$ cat config.mk
export PLATFORM = asap7
export DESIGN_NAME = parity_scan_monitor
export DESIGN_NICKNAME = d
export VERILOG_FILES = /design/src/rtl/parity_scan_monitor.sv
export SDC_FILE = /design/constraint.sdc
export NUM_CORES = 1
export LEC_CHECK = 0
export ABC_AREA = 1
export BUFFER_PORTS_ARGS = -buffer_cell BUFx2_ASAP7_75t_R
export CORE_ASPECT_RATIO = 1.2
export CORE_MARGIN = 2
export CORE_UTILIZATION = 60
export CORNER = TC
export CTS_CLUSTER_DIAMETER = 25
export DETAILED_ROUTE_END_ITERATION = 16
export HOLD_SLACK_MARGIN = 15.0
export PLACE_DENSITY = 0.85
export SLEW_MARGIN = 15
export SYNTH_ARGS = -nofsm -noshare
export SYNTH_HDL_FRONTEND = slang
export SYNTH_SLANG_ARGS = --single-unit
$ cat constraint.sdc
# times in ps, capacitances in fF
create_clock -name clk -period 581 [get_ports clk]
set_input_delay 58.1 -clock clk [delete_from_list [all_inputs] [get_ports clk]]
set_output_delay 58.1 -clock clk [all_outputs]
set_load 10 [all_outputs]
$ cat src/rtl/parity_scan_monitor.sv
// Parity scan monitor: checks parity of fetched words over a sweep and logs mismatches in a FWFT FIFO.
// Optional macro PARITY_SCAN_SAT_EN makes err_count saturate at 15 instead of wrapping.
module parity_scan_monitor #(
    parameter int SWEEP_LEN = 16,
    parameter int LOG_DEPTH = 4
) (
    input  logic       clk,
    input  logic       reset,
    input  logic       start,
    input  logic       in_valid,
    input  logic [3:0] in_addr,
    input  logic [7:0] in_data,
    input  logic       in_parity,
    input  logic       log_pop,
    output logic       busy,
    output logic       done,
    output logic [3:0] err_count,
    output logic [3:0] log_addr,
    output logic [7:0] log_data,
    output logic       log_empty,
    output logic       log_full,
    output logic       overflow
);

    // state  | meaning
    // S_IDLE | after reset, waiting for start
    // S_SCAN | accepting samples of the current sweep
    // S_DONE | sweep complete, results held until the next start
    typedef enum logic [1:0] {S_IDLE, S_SCAN, S_DONE} state_t;

    localparam int PTR_W = $clog2(LOG_DEPTH);
    localparam int CNT_W = PTR_W + 1;
    localparam int IDX_W = $clog2(SWEEP_LEN + 1);

    state_t state, state_nxt;

    logic [IDX_W-1:0] sample_idx;
    logic [PTR_W-1:0] wr_ptr, rd_ptr;
    logic [CNT_W-1:0] log_cnt;
    logic [11:0]      log_mem [LOG_DEPTH];
    logic [11:0]      log_head;

    logic sweep_start, accept, mismatch, last_sample;
    logic push_req, pop_ok, push_ok;

    assign sweep_start = start && (state != S_SCAN);
    assign accept      = (state == S_SCAN) && in_valid;
    assign mismatch    = (^in_data) != in_parity;
    assign last_sample = sample_idx == IDX_W'(SWEEP_LEN - 1);
    assign log_empty   = log_cnt == '0;
    assign log_full    = log_cnt == CNT_W'(LOG_DEPTH);
    assign push_req    = accept && mismatch;
    // The clearing edge of a new sweep takes priority over a pop.
    assign pop_ok      = log_pop && !log_empty && !sweep_start;
    assign push_ok     = push_req && (!log_full || pop_ok);

    always_ff @(posedge clk or posedge reset) begin
        if (reset) state <= S_IDLE;
        else       state <= state_nxt;
    end

    always_comb begin
        state_nxt = state;
        case (state)
            S_IDLE:  if (start) state_nxt = S_SCAN;
            S_SCAN:  if (accept && last_sample) state_nxt = S_DONE;
            S_DONE:  if (start) state_nxt = S_SCAN;
            default: state_nxt = S_IDLE;
        endcase
    end

    always_comb begin
        busy = 1'b0;
        done = 1'b0;
        case (state)
            S_SCAN:  busy = 1'b1;
            S_DONE:  done = 1'b1;
            default: ;
        endcase
    end

    always_ff @(posedge clk or posedge reset) begin
        if (reset) begin
            sample_idx <= '0;
            err_count  <= '0;
            overflow   <= 1'b0;
            wr_ptr     <= '0;
            rd_ptr     <= '0;
            log_cnt    <= '0;
        end else if (sweep_start) begin
            sample_idx <= '0;
            err_count  <= '0;
            overflow   <= 1'b0;
            wr_ptr     <= '0;
            rd_ptr     <= '0;
            log_cnt    <= '0;
        end else begin
            if (accept) sample_idx <= sample_idx + IDX_W'(1);
            if (push_req) begin
`ifdef PARITY_SCAN_SAT_EN
                if (err_count != 4'hF) err_count <= err_count + 4'd1;
`else
                err_count <= err_count + 4'd1;
`endif
                if (log_full && !log_pop) overflow <= 1'b1;
            end
            if (push_ok) wr_ptr <= wr_ptr + PTR_W'(1);
            if (pop_ok)  rd_ptr <= rd_ptr + PTR_W'(1);
            log_cnt <= log_cnt + CNT_W'(push_ok) - CNT_W'(pop_ok);
        end
    end

    // Storage needs no reset: contents are only visible while log_cnt is non-zero.
    always_ff @(posedge clk) begin
        if (push_ok) log_mem[wr_ptr] <= {in_addr, in_data};
    end

    assign log_head = log_mem[rd_ptr];
    assign log_addr = log_empty ? 4'h0 : log_head[11:8];
    assign log_data = log_empty ? 8'h00 : log_head[7:0];

endmodule

* After elaboration in Yosys (flattened, before gate mapping) *
Memories as Yosys holds them, arrays and structs flattened.
Cells that the tools add are included.

word-level totals
  register bits after elaboration = 19
  RAM bits = 48
  input port bits = 18
  output and inout port bits = 21
  memories kept = 1

memories
  memory   depth  width  rd ports  clocked after memory_dff  write ports  line  RTL
  log_mem  4      12     1         0                         1            40    logic [11:0] log_mem [LOG_DEPTH];

operators by class
  add/sub/neg operators = 6
  equal/unequal tests = 8
  multiplexer cells = 21
  reductions and logical operators = 24

operators by type and width
  cell                                                                    count
  2-bit two-way mux                                                       6
  4-bit two-way mux                                                       3
  5-bit two-way mux                                                       2
  2-bit nonzero test                                                      5
  1-bit logical AND                                                       8
  8-bit two-way mux                                                       1
  8-bit XOR reduction                                                     1
  1-bit two-way mux                                                       7
  2-bit by 1-bit != test with 1-bit output (second input constant)        3
  5-bit by 1-bit adder with 5-bit output (second input constant)          1
  5-bit by 4-bit equality test with 1-bit output (second input constant)  1
  2-bit by 1-bit adder with 2-bit output (second input constant)          2
  4-bit by 1-bit adder with 4-bit output (second input constant)          1
  1-bit logical NOT                                                       4
  2-bit one-hot mux with 2 select lines                                   1
  2-bit AND reduction                                                     2
  3-bit by 1-bit adder with 3-bit output                                  1
  3-bit equality test (second input constant)                             1
  3-bit logical NOT                                                       1
  3-bit two-way mux                                                       1
  3-bit by 1-bit subtractor with 3-bit output                             1
  2-bit by 1-bit equality test with 1-bit output (second input constant)  1
  2-bit equality test (second input constant)                             1
  2-bit logical NOT                                                       1
  3 further kinds                                                         3

* Logic depth before layout (Yosys ltp) *
Gate-level depths: netlist of the first run.

  word-level depth = 9
  depth in mapped cells = 11

* Worst setup path before layout of the first run *
No wires, ideal clock.

  path type = reg-to-reg
  from = reg state[0]
  to = reg log_cnt[2]
  library setup time = 23.1 ps
  arrival = 352.5 ps
  required time = 557.9 ps
  path slack = 205.4 ps
  stages on the path, launching flop included = 11
  buffers on the path = 0
  cell sequence = DFFASRHQNx1 INVx1 AND2x2 NOR2x2 OR3x1 NOR2x1 INVx1 AO21x1 FAx1 XOR2x2 NOR2x1

between the ends
  word-level cells in the longest chain between the ends = 9

ends and longest elaborated chain
  element                                      line  RTL
  start: declaration                           35    state_t state, state_nxt;
  start signal: assignment                     59    else state <= state_nxt;
  2-bit by 1-bit != test with 1-bit output     46    assign sweep_start = start && (state != S_SCAN);
  1-bit logical AND                            46
  1-bit logical NOT                            54    assign pop_ok = log_pop && !log_empty && !sweep_start;
  1-bit logical AND                            54
  1-bit logical OR                             55    assign push_ok = push_req && (!log_full || pop_ok);
  1-bit logical AND                            55
  3-bit by 1-bit adder with 3-bit output       109   log_cnt <= log_cnt + CNT_W'(push_ok) - CNT_W'(pop_ok);
  3-bit by 1-bit subtractor with 3-bit output  109
  3-bit two-way mux *                          90    end else if (sweep_start) begin
  end signal: assignment                       109
  end: declaration                             39    logic [CNT_W-1:0] log_cnt;

Mark *: on every way between the ends. The rest lies on a longest branch, timed or not.
A chain may end at the register's enable or synchronous reset.

* Worst setup path in the final report of the first run *
  from = reg rd_ptr[0]
  to = out log_data[5]

between the ends
  word-level cells in the longest chain between the ends = 2

ends and longest elaborated chain
  element                   line  RTL
  start: declaration        38    logic [PTR_W-1:0] wr_ptr, rd_ptr;
  start signal: assignment  108   if (pop_ok) rd_ptr <= rd_ptr + PTR_W'(1);
  memory 4 x 12 bit         --
  8-bit two-way mux         120   assign log_data = log_empty ? 8'h00 : log_head[7:0];
  end: declaration          19    output logic [7:0] log_data,

Every way passes these cells.

==> results.yml, run 1 <==
synth:
  avgSynthCellArea_sq_um: 0.134
  netlist_area_sq_um: 51.3
  synth_cell_types: 26
  synth_seq_cells: 67
  ys_seq_area_share_pct: 41.3
  synthCells: 383
  yosysWarningCount: 1
grt:
  grt_overflow_total: 0
  grt_first_pass_wirelength_mm: 1.63
  grt_max_degree: 55
  grt_use_total_pct: 7.13
  grt_pass1_vias: 3331
place:
  placement.cell_area_sq_um: 54.6
  hpwl_microns: 675
  gp_congestion: 0.555
  io_buffers: 38
die:
  row_count: 36
  die_w_microns: 12.4
  io_pins: 39
  initial_core_util_pct: 63.1
  die_area_sq_um: 176
  die_y_microns: 14.1
  fp.coreArea_sq_um: 81.4
worst_setup_path:
  arrival_ps: 398
  cp_max_fo: 26
  critPathCaptureType: "output pin"
  worstSetupStartpoint: "rd_ptr[0]$_DFFE_PP0P_"
  critPathKind: "register to output pin"
  r2r_start: "state[0]$_DFFE_PP0P_"
  cp-start-kind: "register"
  required_ps: 523
layout:
  register_area_sq_um: 21.2
  antenna_cells: 0
  multiInputGateArea_sq_um: 25.5
  drive_above_1_share_pct: 20.2
  nets: 449
  syn_to_final_growth_pct: 10.4
  fin_area_sq_um: 56.6
  fillers: 418
route:
  dr.pass1.iters: 4
  drc_errors: 0
  drt_iter0_markers: 111
  viasPerCell: 7.07
  finalWirelength_microns: 979
  detail_route.wl_per_cell_microns: 1.93
  antenna_left: 0
  vias: 3584
sta:
  maxSlewViolCount: 0
  relSlewSlack_pct: 38.8
  post-route-period-util_pct: 78.5
  fmax_mhz: 2190
  fin_crit_ps: 456
  clock_skew_ps: 6.32
  finalHoldViolations: 0
  tightestPinTransition_ps: 196
  rsz0062_at_grt: "false"
  final-setup-viol-count: 0
  setup_tns_ps: 0
clock_tree:
  cts_tree: "done"
  htree_levels: 3
  cts_sinks: 67
  clk-insertion-delay-late_ps: 65
  clk_path_buf_depth: 2
  cts_resized: 0
  clk_transition_reported_paths_ps: 35
  cts_buffers: 9
  cts-root-buf: "BUFx2"
flow_run:
  cap_violations: 0
min_path:
  min-delay-start: "in_addr[1]"
  worstHoldPathType: "primary input to register"
power:
  power_leakage_uw: 0.0403
  power_uw: 909
  ir_worst_vdd_uv: 4390
  power_density_nw_per_um2: 16000
status:
  status: "finished, final reports clean"
[cell families (layout without fill, tap and decap cells)]
family | after synthesis | count (layout) | synth area share (%)
XOR/XNOR | 11 | 11 | 3.50
flip-flops | 67 | 67 | 41.3
adder cells (fa/ha/maj) | 1 | 1 | 0.398
other | 1 | 19 | 0.0853
AO/OA/AOI/OAI | 187 | 187 | 36.1
buffers and inverters | 67 | 101 | 8.89
AND/OR/NAND/NOR | 49 | 49 | 9.66
[sequential cells by signal (all words and copies together), names as in the netlist]
name	count
state	2
log_cnt	3
err_count	4
rd_ptr	2
log_mem	48
sample_idx	5
overflow	1
wr_ptr	2
[placed cells by master (no fill, tap or decap), types with 2 or more instances in the layout]
| cell type | instances |
|---|---|
| NAND2x1 | 2 |
| NOR2x1 | 16 |
| OA21x2 | 7 |
| OR3x1 | 5 |
| XOR2x1 | 2 |
| AO21x1 | 109 |
| DFFHQNx1 | 48 |
| BUFx3 | 2 |
| XNOR2x2 | 2 |
| AND3x1 | 7 |
| INVx1 | 43 |
| BUFx2 | 48 |
| AOI21x1 | 16 |
| TIEHIx1 | 19 |
| DFFASRHQNx1 | 19 |
| OAI21x1 | 54 |
| NAND3x1 | 4 |
| BUFx10 | 3 |
| NAND2x2 | 5 |
| XOR2x2 | 7 |
| AND2x2 | 8 |
[synth_stat cells]
| library cell | number | area [sq um] |
|---|---|---|
| NAND2x2 | 5 | 0.729 |
| INVx1 | 43 | 1.88 |
| AO22x1 | 1 | 0.131 |
| NAND3x1 | 4 | 0.642 |
| INVx6 | 1 | 0.117 |
| NOR2x2 | 1 | 0.146 |
| BUFx2 | 14 | 1.02 |
| TIEHIx1 | 1 | 0.0437 |
| DFFHQNx1 | 48 | 14.0 |
| XNOR2x2 | 2 | 0.321 |
| XOR2x2 | 7 | 1.12 |
| OA21x2 | 7 | 0.714 |
| NOR2x1 | 16 | 1.40 |
| AO21x1 | 109 | 9.54 |
| BUFx6f | 7 | 1.02 |
| NAND2x1 | 2 | 0.175 |
| AND2x2 | 8 | 0.700 |
| AND3x1 | 7 | 0.612 |
| AOI21x1 | 16 | 1.87 |
| BUFx12f | 2 | 0.525 |
| OAI21x1 | 54 | 6.30 |
| FAx1 | 1 | 0.204 |
| OR5x1 | 1 | 0.117 |
| DFFASRHQNx1 | 19 | 7.20 |
| XOR2x1 | 2 | 0.350 |
| OR3x1 | 5 | 0.437 |
[layout make-up]
cell class              instances  area share, %
flip-flops and latches         67           37.4
tie cells                      19           1.47
repair buffers                 41           5.33
clock inverters                 1          0.129
well taps                      72           3.71
inverters                      44           3.53
clock buffers                  15           3.40
multi-input cells             248           45.0
[path summary, 6_finish.rpt]
| kind | to | slack, ps | depth (start not counted) |
|---|---|---|---|
| setup / recovery | log_data[5] | 125 | 6 |
| hold / removal | log_mem[3][9]$_DFFE_PP_ | 21 | 3 |
| setup reg to reg | log_mem[1][10]$_DFFE_PP_ | 191 | 9 |
| hold reg to reg | err_count[3]$_DFFE_PP0P_ | 55 | 1 |
| max in group asynchronous | overflow$_DFFE_PP0P_ | 523 | 2 |
| min in group asynchronous | state[1]$_DFFE_PP0P_ | 25 | 2 |
[power by group]
part	internal, uW	switching, uW
registers	253	44.0
logic	187	316
clock network	60.8	49.2
total	500	409
[repair_timing]
| action | CTS | global route |
|---|---|---|
| endpoints found under the hold margin | 1 | 0 |
| hold buffers | 1 | 0 |
| setup endpoints to repair | 0 | 0 |
| setup buffers | 0 | 0 |
[routing by layer]
metal	wire, microns	up-vias	global-route usage, %
M5	30	0	2.15
M2	340	1967	15.3
M4	115	38	2.72
M6	0	0	0
M1	-	1360	-
M7	0	-	0
M3	492	219	14.6
[worst max-delay path, stage by stage (launching register included)]
cell	delay, ps
DFFASRHQNx1	60
BUFx3	42
INVx1	92
AO21x1	48
AO21x1	24
AOI21x1	14
BUFx2	41
[metrics by stage]
stage	util, %	instances	setup slack (ps)	hold WS, ps
2_1_floorplan	-	401	205	54.8
3_3_place_gp	67.1	490	194	56.4
3_5_place_dp	67.1	490	183	57.2
4_1_cts	69.6	507	130	20.6
5_1_grt	69.6	507	110	16.9
6_report	69.6	507	125	20.7
No activity file was read; power rests on OpenSTA's default activity.
==> run 2: changes to the inputs <==
--- a/config.mk
+++ b/config.mk
@@ -5,16 +5,16 @@
 export SDC_FILE = /design/constraint.sdc
 export NUM_CORES = 1
 export LEC_CHECK = 0
-export ABC_AREA = 1
+export ABC_AREA = 0
 export BUFFER_PORTS_ARGS = -buffer_cell BUFx2_ASAP7_75t_R
 export CORE_ASPECT_RATIO = 1.2
 export CORE_MARGIN = 2
-export CORE_UTILIZATION = 60
+export CORE_UTILIZATION = 53
 export CORNER = TC
 export CTS_CLUSTER_DIAMETER = 25
 export DETAILED_ROUTE_END_ITERATION = 16
 export HOLD_SLACK_MARGIN = 15.0
-export PLACE_DENSITY = 0.85
+export PLACE_DENSITY = 0.8
 export SLEW_MARGIN = 15
 export SYNTH_ARGS = -nofsm -noshare
 export SYNTH_HDL_FRONTEND = slang
==> constraint.sdc (replaced) <==
# times in ps, capacitances in fF
create_clock -name clk -period 400 [get_ports clk]
set_input_delay 40 -clock clk [delete_from_list [all_inputs] [get_ports clk]]
set_output_delay 40 -clock clk [all_outputs]
set_load 10 [all_outputs]
==> results.yml, run 2 <==
worst_setup_path:
  r2r-end: "log_cnt[2]$_DFF_PP0_"
  r2r_start: "state[1]$_DFFE_PP0P_"
  crit_path_max_incr_delay_ps: 60
  critPathKind: "register to output pin"
  cp_cell_sequence: "BUFx3, INVx1, OA211x2, OA21x2, BUFx2"
  required_ps: 360
  worstRegToRegCells: 9
  cp_max_fo: 13
  worst-r2r-setup-slack_ps: 65
  cp-start-kind: "register"
  worst_path_max_delay_cell: "DFFASRHQNx1"
  arrival_ps: 320
  critPathCaptureType: "output pin"
sta:
  fin_crit_ps: 360
  finalHoldViolations: 0
  final-setup-viol-count: 0
  rsz0062_at_grt: "false"
  setup_ws_ps: 39.5
  relSlewSlack_pct: 49.8
  tightestPinTransition_ps: 161
  maxSlewViolCount: 0
  post-route-period-util_pct: 90.1
  fmax_mhz: 2770
  clock_skew_ps: 6.65
  setup_tns_ps: 0
die:
  die_area_sq_um: 188
  die_y_microns: 14.6
  die_w_microns: 12.8
  row_count: 38
  fp.coreArea_sq_um: 89.8
  initial_core_util_pct: 55.5
  io_pins: 39
route:
  wl_m2_microns: 326
  route.m4.wl_microns: 78
  vias: 3384
  drt_iter0_markers: 148
  route.m3.wl_microns: 441
  antenna_left: 0
  detail_route.wl_per_cell_microns: 1.64
  dr.pass1.iters: 4
  viasPerCell: 6.31
  drc_errors: 0
  finalWirelength_microns: 880
place:
  pre_cts_slack_ps: 23.6
  gp_congestion: 0.536
  hpwl_microns: 600
  placement.cell_area_sq_um: 53.9
  io_buffers: 38
  placedCellCount: 490
grt:
  grt_pass1_vias: 3152
  grt_overflow_total: 0
  grt_first_pass_wirelength_mm: 1.44
  grt_max_degree: 36
  grt_use_total_pct: 5.85
clock_tree:
  cts_tree: "done"
  clk_path_buf_depth: 2
  cts_resized: 0
  htree_levels: 3
  holdBufCountCts: 21
  cts_buffers: 9
  cts_sinks: 67
  cts-root-buf: "BUFx2"
  clk_transition_reported_paths_ps: 36
  postCtsSetupBuffers: 0
  clk-insertion-delay-late_ps: 65
synth:
  yosysWarningCount: 1
  synth_area_leaders: "DFFHQNx1 28%, DFFASRHQNx1 14%, NAND2x1 13%"
  synth_ff_type: "DFFHQNx1"
  yosysMostFrequentCell: "NAND2x1"
  ys_seq_area_share_pct: 42.6
  synth_top_cell_area_share_pct: 28.1
  synth_seq_cells: 67
  netlist_area_sq_um: 49.8
  synthArstFlopShare_pct: 28.4
  yosys.area.top_type: "DFFHQNx1"
  synthCells: 369
  synth.top_cells.by_count: "76 x NAND2x1, 62 x OA21x2, 48 x DFFHQNx1"
  synth_cell_types: 29
  avgSynthCellArea_sq_um: 0.135
layout:
  layout_commonest_cell: "BUFx2"
  layout_common_cells: "77 x BUFx2, 76 x NAND2x1, 62 x OA21x2, 48 x DFFHQNx1, 45 x INVx1"
  fin_cells: 536
  fin_area_sq_um: 57.7
  multiInputGateArea_sq_um: 23.8
  register_area_sq_um: 21.2
  largest_register_ff_count: 48
  drive_above_1_share_pct: 46.3
  nets: 474
  reg.largest.list: "log_mem x48, sample_idx x5, err_count x4"
  antenna_cells: 0
  syn_to_final_growth_pct: 15.9
  top_register: "log_mem"
  fillers: 495
min_path:
  worstHoldPathType: "primary input to async pin"
power:
  switchingPower_uw: 552
  ir_worst_vdd_uv: 7060
  p_sw_share_pct: 42.1
  p_clk_share_pct: 10.0
  power_density_nw_per_um2: 22700
  seqPwrFrac_pct: 32.7
  p_int_uw: 759
  power_leakage_uw: 0.0438
  combPwrFrac_pct: 57.3
flow_run:
  cap_violations: 0
status:
  status: "finished, final reports clean"
[run 2: power groups by stage]
stage / registers [uW] / logic [uW] / clock network [uW]
2_1_floorplan: 432 / 666 / 0
3_3_place_gp: 436 / 743 / 0
3_5_place_dp: 437 / 749 / 0
4_1_cts: 429 / 755 / 132
5_1_grt: 434 / 784 / 139
6_report: 428 / 752 / 131
[run 2: area by class of cell]
class | count | area share [%]
clock inverter | 2 | 0.303
timing repair buffer | 81 | 10.6
clock buffer | 14 | 2.43
tap | 76 | 3.84
multi-input combinational | 232 | 41.3
inverter | 45 | 3.41
tie | 19 | 1.44
sequential | 67 | 36.7
[run 2: per-layer routing]
metal	part of all wire (%)	vias to the layer above	GRT usage, %
M1	-	1354	-
M2	37	1828	12.5
M3	50	170	11.8
M4	8.9	32	1.81
M5	3.9	0	2.46
M6	0	0	0
M7	0	-	0
[run 2: logic make-up (layout without fill, tap and decap cells)]
family          count (synthesis)  in the layout  synth area share [%]
buf+inv                        69            142                  9.51
compound gates                 99             99                  21.3
fa+ha+maj                       1              1                 0.410
other cells                     1             19                0.0878
xor+xnor                       17             17                  5.56
simple gates                  115            115                  20.6
flops                          67             67                  42.6
[run 2: worst max-delay path, delay by kind of cell (launching register included)]
family	cells	cell delay, ps
AO/OA/AOI/OAI	2	84
buffers and inverters	3	108
flip-flops	1	60
[run 2: worst max-delay path by stage]
stage,start,endpoint,depth (start not counted)
6_report,rd_ptr[1]$_DFFE_PP0P_,log_data[2],5
5_1_grt,rd_ptr[1]$_DFFE_PP0P_,log_data[2],5
4_1_cts,rd_ptr[1]$_DFFE_PP0P_,log_data[2],5
3_5_place_dp,in_data[7],log_cnt[2]$_DFF_PP0_,12
3_3_place_gp,in_data[7],log_cnt[2]$_DFF_PP0_,12
2_1_floorplan,in_data[0],log_cnt[2]$_DFF_PP0_,12
[run 2: per-stage QoR]
stage / hold slack, ps / power, uW / utilization (%)
after global placement: 65.4 / 1180 / 60.1
after detailed placement: 65.2 / 1190 / 60.1
after CTS: 16.5 / 1320 / 63.6
after floorplan: 48.4 / 1100 / -
final: 25.2 / 1310 / 64.3
after global routing: 23.2 / 1360 / 64.3
==> run 3: changes to the inputs <==
--- a/config.mk
+++ b/config.mk
@@ -5,16 +5,16 @@
 export SDC_FILE = /design/constraint.sdc
 export NUM_CORES = 1
 export LEC_CHECK = 0
-export ABC_AREA = 0
+export ABC_AREA = 1
 export BUFFER_PORTS_ARGS = -buffer_cell BUFx2_ASAP7_75t_R
 export CORE_ASPECT_RATIO = 1.2
-export CORE_MARGIN = 2
-export CORE_UTILIZATION = 53
+export CORE_MARGIN = 1.2
+export CORE_UTILIZATION = 54
 export CORNER = TC
 export CTS_CLUSTER_DIAMETER = 25
 export DETAILED_ROUTE_END_ITERATION = 16
 export HOLD_SLACK_MARGIN = 15.0
-export PLACE_DENSITY = 0.8
+export PLACE_DENSITY = 0.81
 export SLEW_MARGIN = 15
 export SYNTH_ARGS = -nofsm -noshare
 export SYNTH_HDL_FRONTEND = slang
==> constraint.sdc (replaced) <==
# times in ps, capacitances in fF
create_clock -name clk -period 400 [get_ports clk]
set_input_delay 40 -clock clk [delete_from_list [all_inputs] [get_ports clk]]
set_output_delay 40 -clock clk [all_outputs]
set_load 0.5 [all_outputs]
==> results.yml, run 3 (synthesis results as in run 1) <==
status:
  status: "finished, final reports clean"
clock_tree:
  cts_buffers: 9
  cts_tree: "done"
  postCtsSetupBuffers: 0
  cts_resized: 0
  holdBufCountCts: 13
  clk_transition_reported_paths_ps: 36
  cts_sinks: 67
  clk_path_buf_depth: 2
  cts-root-buf: "BUFx2"
  htree_levels: 3
  clk-insertion-delay-late_ps: 63
route:
  antenna_left: 0
  dr.pass1.iters: 4
  detail_route.wl_per_cell_microns: 1.83
  viasPerCell: 6.80
  drc_errors: 0
  vias: 3589
  route.m3.wl_microns: 508
  drt_iter0_markers: 98
  finalWirelength_microns: 966
  route.m4.wl_microns: 97
  wl_m2_microns: 328
layout:
  antenna_cells: 0
  drive_above_1_share_pct: 23.2
  multiInputGateArea_sq_um: 25.5
  largest_register_ff_count: 48
  nets: 466
  layout_commonest_cell: "AO21x1"
  layout_common_cells: "109 x AO21x1, 62 x BUFx2, 54 x OAI21x1, 48 x DFFHQNx1, 43 x INVx1"
  top_register: "log_mem"
  fillers: 480
  register_area_sq_um: 21.2
  reg.largest.list: "log_mem x48, sample_idx x5, err_count x4"
  syn_to_final_growth_pct: 12.1
  fin_cells: 528
worst_setup_path:
  arrival_ps: 409
  critPathKind: "register to register"
  cp-start-kind: "register"
  cp_max_fo: 41
  r2r_start: "state[0]$_DFFE_PP0P_"
  required_ps: 447
  critPathCaptureType: "register"
  worstSetupStartpoint: "state[0]$_DFFE_PP0P_"
place:
  hpwl_microns: 667
  io_buffers: 38
  placedCellCount: 498
  gp_congestion: 0.530
grt:
  grt_first_pass_wirelength_mm: 1.58
  grt_use_total_pct: 8.45
  grt_overflow_total: 0
  grt_max_degree: 42
  grt_pass1_vias: 3436
die:
  die_area_sq_um: 148
  die_y_microns: 13.1
  row_count: 38
  initial_core_util_pct: 56.5
  fp.coreArea_sq_um: 90.9
  die_w_microns: 11.3
  io_pins: 39
sta:
  setup_tns_ps: 0
  rsz0062_at_grt: "false"
  tightestPinTransition_ps: 198
  clock_skew_ps: 6.86
  relSlewSlack_pct: 38.3
  final-setup-viol-count: 0
  finalHoldViolations: 0
  fmax_mhz: 2760
  fin_crit_ps: 362
  post-route-period-util_pct: 90.6
  maxSlewViolCount: 0
min_path:
  worstHoldPathType: "primary input to register"
  min-delay-start: "in_data[3]"
power:
  power_leakage_uw: 0.0408
  ir_worst_vdd_uv: 4850
  power_density_nw_per_um2: 19400
flow_run:
  cap_violations: 0
run 3: changes by cell type in the layout (fill, tap and decap cells not counted), sizes merged, moves of 24 or more:
cell | before | now
OA21 | 62 | 7
OA211 | 26 | 0
BUF | 95 | 71
AO21 | 3 | 109
NAND2 | 76 | 7
OAI21 | 5 | 54
run 3: layer usage:
layer / share of wire, % / vias up / track usage (%)
M6: 0 / 0 / 0
M1: - / 1394 / -
M4: 10 / 28 / 2.55
M3: 53 / 216 / 18.5
M2: 34 / 1951 / 17.4
M7: 0 / - / 0
M5: 3.3 / 0 / 2.45
run 3: through the flow:
stage | worst slack (ps) | total power (uW) | util [%] | hold WS (ps) | instance area [sq um]
finish | 37.8 | 1110 | 63.3 | 18.1 | 57.5
global route | 25.7 | 1160 | 63.3 | 15.8 | 57.5
CTS | 41.7 | 1120 | 63.2 | 15.5 | 57.5
detailed placement | 37.4 | 999 | 60.6 | 56.6 | 55.0
global placement | 43.2 | 992 | 60.6 | 56.7 | 55.0
floorplan | 58.6 | 913 | - | 47.1 | 52.1
run 3: critical path: stages (launching register included):
cell and delay (ps):
DFFASRHQNx1 66, INVx1 19, AND2x2 30, NOR2x2 28
INVx1 18, AO21x1 38, NAND2x2 29, INVx6 30
BUFx3 40, AO21x1 31, OAI21x1 9
run 3: power by group:
group / internal [uW] / switching (uW) / total (uW)
clock: 53.3 / 70.3 / 124
sequential: 367 / 59.5 / 427
combinational: 274 / 290 / 564
run 3: final cells by class:
class / instances / area share [%]
clock buffer: 13 / 2.18
clock inverter: 3 / 0.380
inverter: 44 / 3.47
multi-input combinational: 248 / 44.3
sequential: 67 / 36.8
tap: 76 / 3.85
tie: 19 / 1.44
timing repair buffer: 58 / 7.50
run 3: final timing paths:
kind,end,cells after the start,slack [ps]
hold reg to reg,err_count[3]$_DFFE_PP0P_,1,55
setup / recovery,log_mem[1][3]$_DFFE_PP_,10,38
setup reg to reg,log_mem[1][3]$_DFFE_PP_,10,38
min in group asynchronous,state[1]$_DFFE_PP0P_,3,27
max in group asynchronous,sample_idx[3]$_DFFE_PP0P_,3,337
hold / removal,log_mem[2][3]$_DFFE_PP_,3,18
